**src/rtl/branch_resolve_unit.sv**
```systemverilog
// Branch resolution with a 1-cycle registered result and a 2-bit counter BHT for fetch prediction.
// Optional BRANCH_STATS_EN adds resolved-branch and mispredict counters.
module branch_resolve_unit #(
   parameter int unsigned XLEN        = 32,
   parameter int unsigned BHT_ENTRIES = 64,
   parameter logic [1:0]  BHT_RESET   = 2'b01
) (
   input  logic            clk_i,
   input  logic            rst_i,
   input  logic [XLEN-1:0] pred_pc_i,
   output logic            pred_taken_o,
   input  logic            res_valid_i,
   input  logic [2:0]      op_i,
   input  logic [XLEN-1:0] rs1_data_i,
   input  logic [XLEN-1:0] rs2_data_i,
   input  logic [XLEN-1:0] pc_i,
   input  logic [XLEN-1:0] imm_i,
   input  logic            pred_taken_i,
   input  logic            flush_i,
   output logic            res_valid_o,
   output logic            taken_o,
   output logic [XLEN-1:0] target_o,
   output logic [XLEN-1:0] redirect_pc_o,
   output logic            mispredict_o
`ifdef BRANCH_STATS_EN
   ,
   output logic [31:0]     stat_branches_o,
   output logic [31:0]     stat_mispred_o
`endif
);

   localparam int unsigned IDX_W = $clog2(BHT_ENTRIES);

   localparam logic [2:0] OP_BEQ  = 3'd0;
   localparam logic [2:0] OP_BNE  = 3'd1;
   localparam logic [2:0] OP_BLT  = 3'd4;
   localparam logic [2:0] OP_BGE  = 3'd5;
   localparam logic [2:0] OP_BLTU = 3'd6;
   localparam logic [2:0] OP_BGEU = 3'd7;

   logic [1:0]      r_bht [BHT_ENTRIES];

   logic            r_valid;
   logic            r_taken;
   logic [XLEN-1:0] r_target;
   logic [XLEN-1:0] r_redirect;
   logic            r_mispred;

   logic [IDX_W-1:0] w_pred_idx;
   logic [IDX_W-1:0] w_res_idx;
   logic             w_eq;
   logic             w_lt;
   logic             w_ltu;
   logic             w_taken;
   logic             w_op_valid;
   logic             w_accept;
   logic [XLEN-1:0]  w_target;
   logic [XLEN-1:0]  w_fall;
   logic [1:0]       w_ctr;
   logic [1:0]       w_ctr_next;
   logic             w_unused;

   // Index drops the byte-offset bits; upper PC bits alias into the table.
   assign w_pred_idx = pred_pc_i[IDX_W+1:2];
   assign w_res_idx  = pc_i[IDX_W+1:2];
   assign w_unused   = ^{pred_pc_i, pc_i};

   assign pred_taken_o = r_bht[w_pred_idx][1];

   assign w_eq     = (rs1_data_i == rs2_data_i);
   assign w_lt     = ($signed(rs1_data_i) < $signed(rs2_data_i));
   assign w_ltu    = (rs1_data_i < rs2_data_i);
   assign w_target = pc_i + imm_i;
   assign w_fall   = pc_i + XLEN'(4);
   assign w_accept = res_valid_i & ~flush_i;

   // Direction decode; unknown encodings resolve not-taken and skip training.
   always_comb begin
      w_taken    = 1'b0;
      w_op_valid = 1'b1;
      case (op_i)
         OP_BEQ:  w_taken = w_eq;
         OP_BNE:  w_taken = ~w_eq;
         OP_BLT:  w_taken = w_lt;
         OP_BGE:  w_taken = ~w_lt;
         OP_BLTU: w_taken = w_ltu;
         OP_BGEU: w_taken = ~w_ltu;
         default: w_op_valid = 1'b0;
      endcase
   end

   // Saturating counter step for the entry being trained.
   always_comb begin
      w_ctr      = r_bht[w_res_idx];
      w_ctr_next = w_ctr;
      if (w_taken) begin
         if (w_ctr != 2'b11) w_ctr_next = w_ctr + 2'd1;
      end else begin
         if (w_ctr != 2'b00) w_ctr_next = w_ctr - 2'd1;
      end
   end

   always_ff @(posedge clk_i or posedge rst_i) begin
      if (rst_i) begin
         for (int i = 0; i < int'(BHT_ENTRIES); i++) r_bht[i] <= BHT_RESET;
      end else if (w_accept && w_op_valid) begin
         r_bht[w_res_idx] <= w_ctr_next;
      end
   end

   // Result register; data fields hold while no new result is accepted.
   always_ff @(posedge clk_i or posedge rst_i) begin
      if (rst_i) begin
         r_valid    <= 1'b0;
         r_taken    <= 1'b0;
         r_target   <= '0;
         r_redirect <= '0;
         r_mispred  <= 1'b0;
      end else begin
         r_valid   <= w_accept;
         r_mispred <= w_accept & (w_taken != pred_taken_i);
         if (w_accept) begin
            r_taken    <= w_taken;
            r_target   <= w_target;
            r_redirect <= w_taken ? w_target : w_fall;
         end
      end
   end

   assign res_valid_o   = r_valid;
   assign taken_o       = r_taken;
   assign target_o      = r_target;
   assign redirect_pc_o = r_redirect;
   assign mispredict_o  = r_mispred;

`ifdef BRANCH_STATS_EN
   logic [31:0] r_stat_br;
   logic [31:0] r_stat_mis;

   // Counts each presented result once, on the edge it is sampled.
   always_ff @(posedge clk_i or posedge rst_i) begin
      if (rst_i) begin
         r_stat_br  <= '0;
         r_stat_mis <= '0;
      end else begin
         if (r_valid)   r_stat_br  <= r_stat_br + 32'd1;
         if (r_mispred) r_stat_mis <= r_stat_mis + 32'd1;
      end
   end

   assign stat_branches_o = r_stat_br;
   assign stat_mispred_o  = r_stat_mis;
`endif

endmodule
```
**config.mk**
```make
export PLATFORM = ihp-sg13g2
export DESIGN_NAME = branch_resolve_unit
export DESIGN_NICKNAME = d
export VERILOG_FILES = /design/src/rtl/branch_resolve_unit.sv
export SDC_FILE = /design/constraint.sdc
export NUM_CORES = 1
export LEC_CHECK = 0
export ABC_AREA = 1
export BUFFER_PORTS_ARGS = -buffer_cell sg13g2_buf_4
export CAP_MARGIN = 40
export CORE_ASPECT_RATIO = 0.6
export CORE_MARGIN = 25
export CORE_UTILIZATION = 53
export CTS_BUF_LIST = sg13g2_buf_4
export CTS_CLUSTER_SIZE = 6
export DETAILED_ROUTE_END_ITERATION = 10
export PLACE_DENSITY = 0.89
export SLEW_MARGIN = 0
export SYNTH_ARGS = -nofsm -noshare
export SYNTH_HDL_FRONTEND = slang
export SYNTH_SLANG_ARGS = --single-unit
```
**constraint.sdc**
```tcl
create_clock -name clk_i -period 4.45 [get_ports clk_i]
set_input_delay 0.89 -clock clk_i [delete_from_list [all_inputs] [get_ports clk_i]]
set_output_delay 0.89 -clock clk_i [all_outputs]
set_load 0.005 [all_outputs]
```
==> results of run 1 <==
==> worst register-to-register path: stages, from the launching register on <==
cell and delay [ns]:
dfrbpq_1 0.21, inv_1 0.08, nor2_1 0.05, a221oi_1 0.08
and2_1 0.12, a21oi_1 0.07, or4_1 0.24, nor4_1 0.23
inv_1 0.09, o21ai_1 0.44, buf_1 0.32, buf_1 0.21
nand2_1 0.08, o21ai_1 0.05
==> synthesized netlist by cell type, drive strengths merged (20+ instances only) <==
cell type	count	area, um^2
inv	282	1590
nand2	269	2040
nor2	234	1730
dfrbpq	195	9550
a21oi	165	1500
o21ai	132	1200
a22oi	87	944
nand2b	67	630
buf	58	615
nand3	56	508
nor3	23	245
a21o	20	254
==> cells by family (layout without fill, tap and decap cells) <==
group | after synthesis | in the layout
and+or+nand+nor | 705 | 705
AOI/OAI and AO/OA | 416 | 416
buffers and inverters | 340 | 651
DFF | 195 | 195
xor gates and xnor gates | 26 | 26
muxes | 18 | 18
==> metal layers <==
metal | wire length (um) | share of wire (%) | vias up
Metal1 | - | - | 6297
Metal2 | 26500 | 46 | 5723
Metal3 | 27100 | 47 | 582
Metal4 | 3970 | 6.9 | 39
Metal5 | 365 | 0.63 | -
==> final timing paths <==
kind	slack [ns]	cells after the start	start	end
max	0.69	34	pc_i[0]	redirect_pc_o[30]
min	0.30	2	redirect_pc_o[13]	redirect_pc_o[13]
max reg2reg	2.07	13	r_bht[43]	r_bht[120]
min reg2reg	0.30	2	redirect_pc_o[13]	redirect_pc_o[13]
max in group asynchronous	2.55	7	rst_i	r_bht[42]
min in group asynchronous	0.76	2	rst_i	r_bht[15]
==> registers in the layout (all words and copies together), names as in the netlist <==
register	count
mispredict_o	1
r_bht	128
redirect_pc_o	32
res_valid_o	1
taken_o	1
target_o	32
==> placed cells by master, fill, tap and decap left out, types with 56 or more instances in the layout <==
master	netlist	final
nand2_1	246	246
nor2_1	224	224
inv_1	264	267
buf_1	45	106
o21ai_1	132	132
buf_4	2	258
dfrbpq_1	195	195
a22oi_1	87	87
nand2b_1	63	63
a21oi_1	165	165
nand3_1	56	56
==> power breakdown <==
| group | internal (mW) | switching [mW] |
|---|---|---|
| clock network | 0.406 | 0.421 |
| registers | 2.60 | 0.0927 |
| logic | 0.361 | 0.427 |
| total | 3.37 | 0.941 |
==> area by class of cell <==
class | instances | share of cell area [%]
repair buffers | 317 | 14.6
clock buffers | 49 | 2.72
multi-input cells | 1165 | 40.1
flip-flops and latches | 195 | 36.5
clock inverters | 3 | 0.0623
inverters | 282 | 6.08
==> metrics.txt, run 1 <==
PortBufs=209; dominant synthesized flop cell=dfrbpq_1; xor/xnor share of the synthesized area=1.70%; Hold-fix buffers, CTS=0; Inst Count DP=1959; Clock Tree Buf Depth=3; post-synthesis mux area share=1.47%; TritonCTS clock tree=built; PwrDens=165 nW/um^2; Metal3 Usage GRT=19.8%; fin crit share=84.4%; setup tns final=0 ns; crit path launch type=input pin; Non-Filler Instances=2011; Slew @ Worst Pin=0.528 ns; Final Util=~64%; core footprint=40900 um^2; post-synthesis simple-gate area fraction=approximately 26%; antenna violations before repair=0; vias per cell=roughly 6.3; dpl hpwl=47400 um; largest family of logic cells by synthesized area=simple AND/OR/NAND/NOR gates; WP buf/inv=1; CTS buffer count=approximately 50; 1st-pass router iterations=5; postcts setup bufs=0; area of the mapped netlist=22300 um^2; slowest library cell on the worst path=o21ai_1; Rows=41; crit-path leading delay family=simple AND/OR/NAND/NOR gates; largest net degree at the start of global routing=17; placed cell area=around 25000 um^2; crit-path most repeated cell=nand3_1; Post-Synthesis Cells=1700; leak pwr=~1100 nW; die footprint=65700 um^2; area of the multi-input gates=approximately 11000 um^2; Compound-Gate Fraction of Synth Area=18.3%; worst setup slack after layout=0.693 ns; later-pin clock latency in the skew report=0.40 ns; Fillers=roughly 2100; pre-CTS setup slack=0.321 ns; Die Span X=between 300 and 400 um; Clk pin slew, worst setup/hold paths=roughly 0.050 ns; syn avg cell area=13.1 um^2; setup violators final=0; Worst Skew=roughly 0.017 ns; GRT Metal4 Usage=0.640%; critical path type=in2reg; fmax=0.266 GHz; Global Route Usage Sum=between 10% and 20%; # H-tree levels=5; Worst Hold Slack=approximately 0.30 ns; CP max stage delay=0.17 ns; initial core utilization=54.4%; register area share after synthesis=42.9%; I/O pin count=236; # Taps=0; Seq cells post-synth=195; area grow syn2layout=17.7%; Synth cell types=36; routability congestion estimate=approximately 0.60; syn_nets=1868; RSZ-0062 raised after global routing=false; n_diodes=0; fin area=26200 um^2; layout cell share with drive strength beyond 1=between 10% and 20%; Gates resized, CTS repair=0; Tot Pwr=approximately 4.3 mW; Peak VDD IR=3.32 mV; first-pass GRT wire length=86700 um; Final min period=3.76 ns; vias=between 10000 and 15000; Synth Warn #=1; Worst EP required=4.73 ns; Seq. cell area=9550 um^2; final number of max-transition violations=0; final count of hold timing violations=0; CP max FO=3; GR Metal2 Demand/Resource=between 20% and 30%; critical path endpoint category=flop; total clock sinks=slightly below 200; failing checks=fanout limit; max-fanout violation count=1; Die Ht=209 um; Worst Path Arrival=4.03 ns; Final nets=2178; status=finished with violations; GR Overflow Total=0; Post-Route WL=a little under 60000 um; CTS root buf=buf_4; DRC Markers=0; GR peak layer=Metal2; Worst slew margin=79.0%; 1st-iter DRT viols=838; WL per Instance=about 29 um; Hold WC Path Type=reg2reg; ANT nets after route=0; vias in the first global route=12629; maxcap violations=0
Power figures use the tool's default switching activity.
==> run 2, diff against run 1 <==
--- a/config.mk
+++ b/config.mk
@@ -5,12 +5,12 @@
 export SDC_FILE = /design/constraint.sdc
 export NUM_CORES = 1
 export LEC_CHECK = 0
-export ABC_AREA = 1
+export ABC_AREA = 0
 export BUFFER_PORTS_ARGS = -buffer_cell sg13g2_buf_4
 export CAP_MARGIN = 40
 export CORE_ASPECT_RATIO = 0.6
 export CORE_MARGIN = 25
-export CORE_UTILIZATION = 53
+export CORE_UTILIZATION = 54
 export CTS_BUF_LIST = sg13g2_buf_4
 export CTS_CLUSTER_SIZE = 6
 export DETAILED_ROUTE_END_ITERATION = 10
==> constraint.sdc (replaced) <==
create_clock -name clk_i -period 3.45 [get_ports clk_i]
set_input_delay 0.69 -clock clk_i [delete_from_list [all_inputs] [get_ports clk_i]]
set_output_delay 0.69 -clock clk_i [all_outputs]
set_load 0.005 [all_outputs]
==> run 2 against run 1 <==
  * The flow still finishes with violations (fanout limit)
  * Register-to-register slack worse by 0.62 ns
  * Clock skew down 0.0020 ns
  * Design area up 5.7%
  * Combinational power up 47%
  * Worst hold slack worse by 0.017 ns
  * Sequential share of layout area down 2.0 points
  * Critical endpoint is now r_bht[30]
  * Die area up 6.5%
  * Sequential power up 31%
==> metrics.txt, run 2 <==
Sw Ratio=22.0% (was 21.8%); Worst path depth=15 (was 34); crit-path most repeated cell=buf_1 (was nand3_1); TritonCTS clock tree=built (unchanged); vias=12362 (was 12641); number of cells on the worst reg-to-reg path=12 (was 13); Rows=43 (was 41); Synth Warn #=1 (unchanged); CTS root buf=buf_4 (unchanged); Final nets=1964 (was 2178); PwrDens=209 nW/um^2 (was 165 nW/um^2); # Taps=0 (unchanged); fin crit share=a little under nine tenths; largest net degree at the start of global routing=17 (unchanged); core footprint=44600 um^2 (was 40900 um^2); crit path launch type=input pin (unchanged); reg-to-reg slack, setup=1.45 ns (was 2.07 ns); Worst EP required=3.72 ns (was 4.73 ns); synth cell count leaders=dfrbpq_1, nand2_1, mux2_1 (was inv_1, nand2_1, nor2_1); 1st-pass router iterations=5 (unchanged); Die Span X=325 um (was 315 um); Global Route Usage Sum=11.3% (was 11.4%); slowest library cell on the worst path=nand2b_1 (was o21ai_1); Non-Filler Instances=1797 (was 2011); clock share of power=18.8% (was 19.2%); Slew @ Worst Pin=0.571 ns (was 0.528 ns); placed cell area=27000 um^2 (was 25500 um^2); crit-path leading delay family=simple AND/OR/NAND/NOR gates (unchanged); Most flops, register=r_bht (unchanged); CP max stage delay=0.34 ns (was 0.17 ns); Post-Synthesis Cells=1551 (was 1700); setup tns final=0 ns (unchanged); fmax=around 0.34 GHz; CTS buffer count=49 (unchanged); Worst Path Arrival=3.22 ns (was 4.03 ns); fin area=27700 um^2 (was 26200 um^2); pre-CTS setup slack=0.225 ns (was 0.321 ns); reg-to-reg endpoint=r_bht[30] (was r_bht[120]); 1st-iter DRT viols=895 (was 838); n_diodes=0 (unchanged); Synth area leaders=dfrbpq_1, mux2_1, nand2_1, o21ai_1, xnor2_1 (was dfrbpq_1, nand2_1, nor2_1, a21oi_1, inv_1); die footprint=69900 um^2 (was 65700 um^2); Hold WC Path Type=reg2reg (unchanged); Worst slew margin=77.2% (was 79.0%); antenna violations before repair=0 (unchanged); RSZ-0062 raised after global routing=false (unchanged); setup violators final=0 (unchanged); cell with the most instances after synthesis=dfrbpq_1 (was inv_1); Die Ht=215 um (was 209 um); final count of hold timing violations=0 (unchanged); # H-tree levels=5 (unchanged); Final min period=2.95 ns; final number of max-transition violations=0 (unchanged); critical path endpoint category=flop (unchanged); P_sw=1.28 mW (was 0.941 mW); most frequent cells in the layout=buf_4, dfrbpq_1, nand2_1 (was inv_1, buf_4, nand2_1); routability congestion estimate=0.593 (was 0.604); reg2reg start=r_bht[64] (was r_bht[43]); post-synth top area share=39.0% (was 42.9%); ANT nets after route=0 (unchanged); Clk pin slew, worst setup/hold paths=0.04 ns (was 0.05 ns); critical path type=in2reg (unchanged); I/O pin count=236 (unchanged); WP buf/inv=5 (was 1); max-fanout violation count=1 (unchanged); layout cell share with drive strength beyond 1=15.6% (was 16.0%); total clock sinks=195 (unchanged); area of the mapped netlist=24500 um^2 (was 22300 um^2); Int Power=4.52 mW (was 3.37 mW); worst setup slack after layout=0.505 ns (was 0.693 ns); CP max FO=7 (was 3); failing checks=fanout limit (unchanged); status=finished with violations (unchanged); DRC Markers=0 (unchanged); initial core utilization=54.9% (was 54.4%); Hold-fix buffers, CTS=0 (unchanged); max reg flops=128 (unchanged); vias in the first global route=12427 (was 12629); later-pin clock latency in the skew report=0.40 ns (about the same); register area share after synthesis=39.0% (was 42.9%); Post-Route WL=62800 um (was 58000 um); dpl hpwl=52400 um (was 47400 um); Critical Path, Cell by Cell=buf_4 > buf_1 > nor2b_1 > nand2b_1 > buf_1 > o21ai_1 > nor4_1 > a21oi_1 > nand3_1 > nand2_1 > nand3_1 > a21oi_1 > buf_1 > buf_1 > mux2_1; syn_nets=1719 (was 1868); Fillers=2209 (was 2135); Worst Hold Slack=0.286 ns (was 0.303 ns); PortBufs=209 (unchanged); area grow syn2layout=13.0% (was 17.7%); commonest non-fill, non-tap cell in the layout=buf_4 (was inv_1); first-pass GRT wire length=91300 um (was 86700 um); GR Overflow Total=0 (unchanged); dominant synthesized flop cell=dfrbpq_1 (unchanged); Yosys top cell by area=dfrbpq_1 (unchanged); Synth cell types=37 (was 36); Peak VDD IR=4.57 mV (was 3.32 mV); Worst Skew=0.0151 ns (was 0.0171 ns); Clock Tree Buf Depth=3 (unchanged); maxcap violations=0 (unchanged); Gates resized, CTS repair=0 (unchanged); vias per cell=6.88 (was 6.29); leak pwr=1240 nW (was 1070 nW); WL per Instance=34.9 um (was 28.8 um); syn avg cell area=15.8 um^2 (was 13.1 um^2); end of the worst hold path=target_o[27] (was redirect_pc_o[13]); Reg power frac=61.2% (was 62.5%); Inst Count DP=1745 (was 1959); Combinational Power Share=20.0% (was 18.3%); postcts setup bufs=0 (unchanged); Hold Crit Depth=2 (unchanged); Min-Delay Startpoint=target_o[27] (was redirect_pc_o[13]); Seq cells post-synth=195 (unchanged)
## run 2: changes by cell type after synthesis, sizes merged, moves of 28 or more
cell	previous run	this run
a22oi	87	44
nand2	269	174
inv	282	66
buf	58	165
xnor2	17	64
nor2	234	100
a21oi	165	41
nor2b	13	41
nand4	9	46
mux2	18	145
xor2	9	37
## run 2: kinds of logic (layout without fill, tap and decap cells)
kind of cell,Yosys count,after routing,synth area share [%]
buf+inv,231,477,8.53
simple gates,608,608,22.0
compound gates,248,248,10.2
xor+xnor,101,101,5.98
mux,168,168,14.3
flops,195,195,39.0
## run 2: area by class of cell
cell class	count	area (um^2)	area share [%]
multi-input combinational	1125	12900	46.5
sequential	195	9550	34.5
timing repair buffer	359	4180	15.1
clock buffer	49	711	2.57
inverter	66	361	1.30
clock inverter	3	16.3	0.0590
## run 2: how the worst max path moves through the flow
stage                   startpoint                to  slack (ns)
finish                     pc_i[4]         r_bht[30]        0.50
global route               pc_i[4]         r_bht[30]        0.38
CTS                        pc_i[4]         r_bht[26]        0.61
detailed placement         pc_i[4]          r_bht[9]        0.23
global placement           pc_i[4]         r_bht[88]        0.32
floorplan           rs2_data_i[27]  redirect_pc_o[7]        0.84
## run 2: power groups by stage
stage | Sequential, mW | Clock [mW] | Combinational (mW)
after floorplan | 3.55 | 0 | 0.701
after global placement | 3.58 | 0 | 1.10
after detailed placement | 3.59 | 0 | 1.14
after CTS | 3.55 | 1.07 | 1.15
after global routing | 3.56 | 1.16 | 1.25
final | 3.55 | 1.09 | 1.16
## run 2: metal layers
layer / up-vias / wire [um] / share of wire [%] / track usage, %
Metal1: 6018 / - / - / -
Metal2: 5745 / 27800 / 44 / 24.6
Metal3: 565 / 31800 / 51 / 20.8
Metal4: 34 / 2930 / 4.7 / 0.167
Metal5: - / 249 / 0.40 / 0.0677
## run 2: stage by stage
stage | util (%) | power [mW]
3_3_place_gp | 60.4 | 4.68
6_report | 62.1 | 5.80
5_1_grt | 62.1 | 5.98
4_1_cts | 62.1 | 5.77
3_5_place_dp | 60.4 | 4.73
2_1_floorplan | - | 4.25
## run 2: worst reg2reg max path: cells and delay by family, from the launching register on
kind	cells	stage delay, ns
buffers and inverters	2	0.35
AOI/OAI and AO/OA	3	0.28
and+or+nand+nor	6	0.88
DFF	1	0.20
muxes	1	0.16
==> run 3, diff against run 2 <==
--- a/config.mk
+++ b/config.mk
@@ -14,7 +14,7 @@
 export CTS_BUF_LIST = sg13g2_buf_4
 export CTS_CLUSTER_SIZE = 6
 export DETAILED_ROUTE_END_ITERATION = 10
-export PLACE_DENSITY = 0.89
+export PLACE_DENSITY = 0.84
 export SLEW_MARGIN = 0
 export SYNTH_ARGS = -nofsm -noshare
 export SYNTH_HDL_FRONTEND = slang
==> run 3 against run 2 <==
  * The run still ends with fanout limit unresolved
  * Clock-buffer cell count did not move
  * Worst setup slack better by 0.10 ns
  * Total power fell by 0.19%
  * Critical endpoint is now r_bht[76]
  * Highest routed layer unchanged
  * Design area hardly changed
  * Critical path type unchanged
  * Sequential share of layout area barely moved
  * Sequential power about the same
  * Die area did not move
  * Flip-flop and latch count did not move
  * Utilization about the same
  * Register-to-register slack better by 0.05 ns
  * Clock skew increased by 0.0017 ns
  * Global-route usage grew 0.30 points
==> metrics.txt, run 3 (synthesized netlist as in run 2, its figures left out) <==
status=finished with violations (unchanged); failing checks=fanout limit (unchanged); CTS root buf=buf_4 (unchanged); Final nets=1964 (unchanged); maxcap violations=0 (unchanged); Reg power frac=61.1% (was 61.2%); Gates resized, CTS repair=0 (unchanged); initial core utilization=54.9% (unchanged); # H-tree levels=5 (unchanged); vias per cell=6.90 (was 6.88); P_sw=1.26 mW (was 1.28 mW); later-pin clock latency in the skew report=0.41 ns (was 0.40 ns); area of the multi-input gates=12900 um^2 (unchanged); GR Overflow Total=0 (unchanged); Peak VDD IR=9.66 mV (was 4.57 mV); placed cell area=27000 um^2 (about the same); most frequent cells in the layout=buf_4, dfrbpq_1, nand2_1 (unchanged); critical path endpoint category=flop (unchanged); Global Route Usage Sum=11.6% (was 11.3%); antenna violations before repair=0 (unchanged); Rows=43 (unchanged); commonest non-fill, non-tap cell in the layout=buf_4 (unchanged); Fillers=2242 (was 2209); layout cell share with drive strength beyond 1=15.6% (about the same); Sw Ratio=21.9% (was 22.0%); Worst slew margin=73.2% (was 77.2%); fin crit share=82.4% (was 85.4%); Clock Tree Buf Depth=3 (unchanged); Die Ht=215 um (unchanged); WL per Instance=35.7 um (was 34.9 um); leak pwr=1240 nW (about the same); Most flops, register=r_bht (unchanged); I/O pin count=236 (unchanged); setup tns final=0 ns (unchanged); 1st-pass router iterations=5 (unchanged); CTS buffer count=49 (unchanged); Worst EP required=3.74 ns (was 3.72 ns); PwrDens=209 nW/um^2 (about the same); critical path type=in2reg (unchanged); core footprint=44600 um^2 (unchanged); Post-Route WL=64100 um (was 62800 um); die footprint=69900 um^2 (unchanged); Int Power=4.52 mW (about the same); max-fanout violation count=1 (unchanged); area grow syn2layout=13.0% (about the same); # Taps=0 (unchanged); Slew @ Worst Pin=0.672 ns (was 0.571 ns); Worst Path Arrival=3.13 ns (was 3.22 ns); postcts setup bufs=0 (unchanged); Combinational Power Share=20.1% (was 20.0%); final count of hold timing violations=0 (unchanged); Seq. cell area=9550 um^2 (unchanged); crit path launch type=input pin (unchanged); max reg flops=128 (unchanged); vias in the first global route=12451 (was 12427); Hold WC Path Type=reg2reg (unchanged); routability congestion estimate=0.604 (was 0.593); TritonCTS clock tree=built (unchanged); Final min period=2.84 ns (was 2.95 ns); final number of max-transition violations=0 (unchanged); largest net degree at the start of global routing=17 (unchanged); vias=12396 (was 12362); Hold-fix buffers, CTS=0 (unchanged); fin area=27700 um^2 (about the same); DRC Markers=0 (unchanged); n_diodes=0 (unchanged); first-pass GRT wire length=93400 um (was 91300 um); Non-Filler Instances=1797 (unchanged); 1st-iter DRT viols=815 (was 895); PortBufs=209 (unchanged); clock share of power=18.7% (was 18.8%); Die Span X=325 um (unchanged); Worst Skew=0.0167 ns (was 0.0151 ns); RSZ-0062 raised after global routing=false (unchanged); ANT nets after route=0 (unchanged); total clock sinks=195 (unchanged); Inst Count DP=1745 (unchanged); dpl hpwl=53400 um (was 52400 um); Clk pin slew, worst setup/hold paths=0.05 ns (was 0.04 ns); CP max FO=8 (was 7); setup violators final=0 (unchanged); fmax=0.352 GHz (was 0.340 GHz)
## run 3: worst paths after layout
| check | cells past startpoint | slack [ns] | end | from |
|---|---|---|---|---|
| max | 16 | 0.61 | r_bht[76] | pc_i[3] |
| min reg2reg | 2 | 0.29 | target_o[20] | target_o[20] |
| max reg2reg | 12 | 1.50 | r_bht[76] | r_bht[40] |
| min | 2 | 0.29 | target_o[20] | target_o[20] |
| max in group asynchronous | 6 | 1.91 | redirect_pc_o[30] | rst_i |
| min in group asynchronous | 2 | 0.55 | r_bht[94] | rst_i |
## run 3: worst max-delay path: stages
cell and delay [ns]:
buf_4 0.09, buf_1 0.16, nor2b_1 0.23, and2_1 0.24
buf_1 0.25, nand2b_1 0.10, o21ai_1 0.07, nor4_1 0.10
a21oi_1 0.09, nand3_1 0.09, nand2_1 0.15, nand3_1 0.11
a21oi_1 0.17, buf_2 0.19, buf_1 0.21, mux2_1 0.15
## run 3: area by class of cell
class	count	share of cell area, %
multi-input combinational	1125	46.5
sequential	195	34.5
timing repair buffer	359	15.1
clock buffer	49	2.57
inverter	66	1.30
clock inverter	3	0.0589
## run 3: metal layers
metal	up-vias	routed length (um)	GRT usage, %	part of all wire (%)
Metal1	6016	-	-	-
Metal2	5783	28000	24.7	44
Metal3	554	32700	21.5	51
Metal4	43	2710	0.179	4.2
Metal5	-	673	0.290	1.0
## run 3: power groups by stage
stage / registers (mW) / logic, mW / clock network (mW)
2_1_floorplan: 3.55 / 0.701 / 0
3_3_place_gp: 3.57 / 1.11 / 0
3_5_place_dp: 3.57 / 1.15 / 0
4_1_cts: 3.54 / 1.15 / 1.08
5_1_grt: 3.55 / 1.25 / 1.17
6_report: 3.54 / 1.16 / 1.08
## run 3: stage by stage
step	util, %	total power, mW	hold WS (ns)	setup WS (ns)
after detailed placement	60.5	4.72	0.280	0.327
after floorplan	-	4.25	0.270	0.840
final	62.1	5.79	0.289	0.608
after global routing	62.1	5.97	0.307	0.554
after CTS	62.1	5.77	0.294	0.748
after global placement	60.5	4.68	0.275	0.390
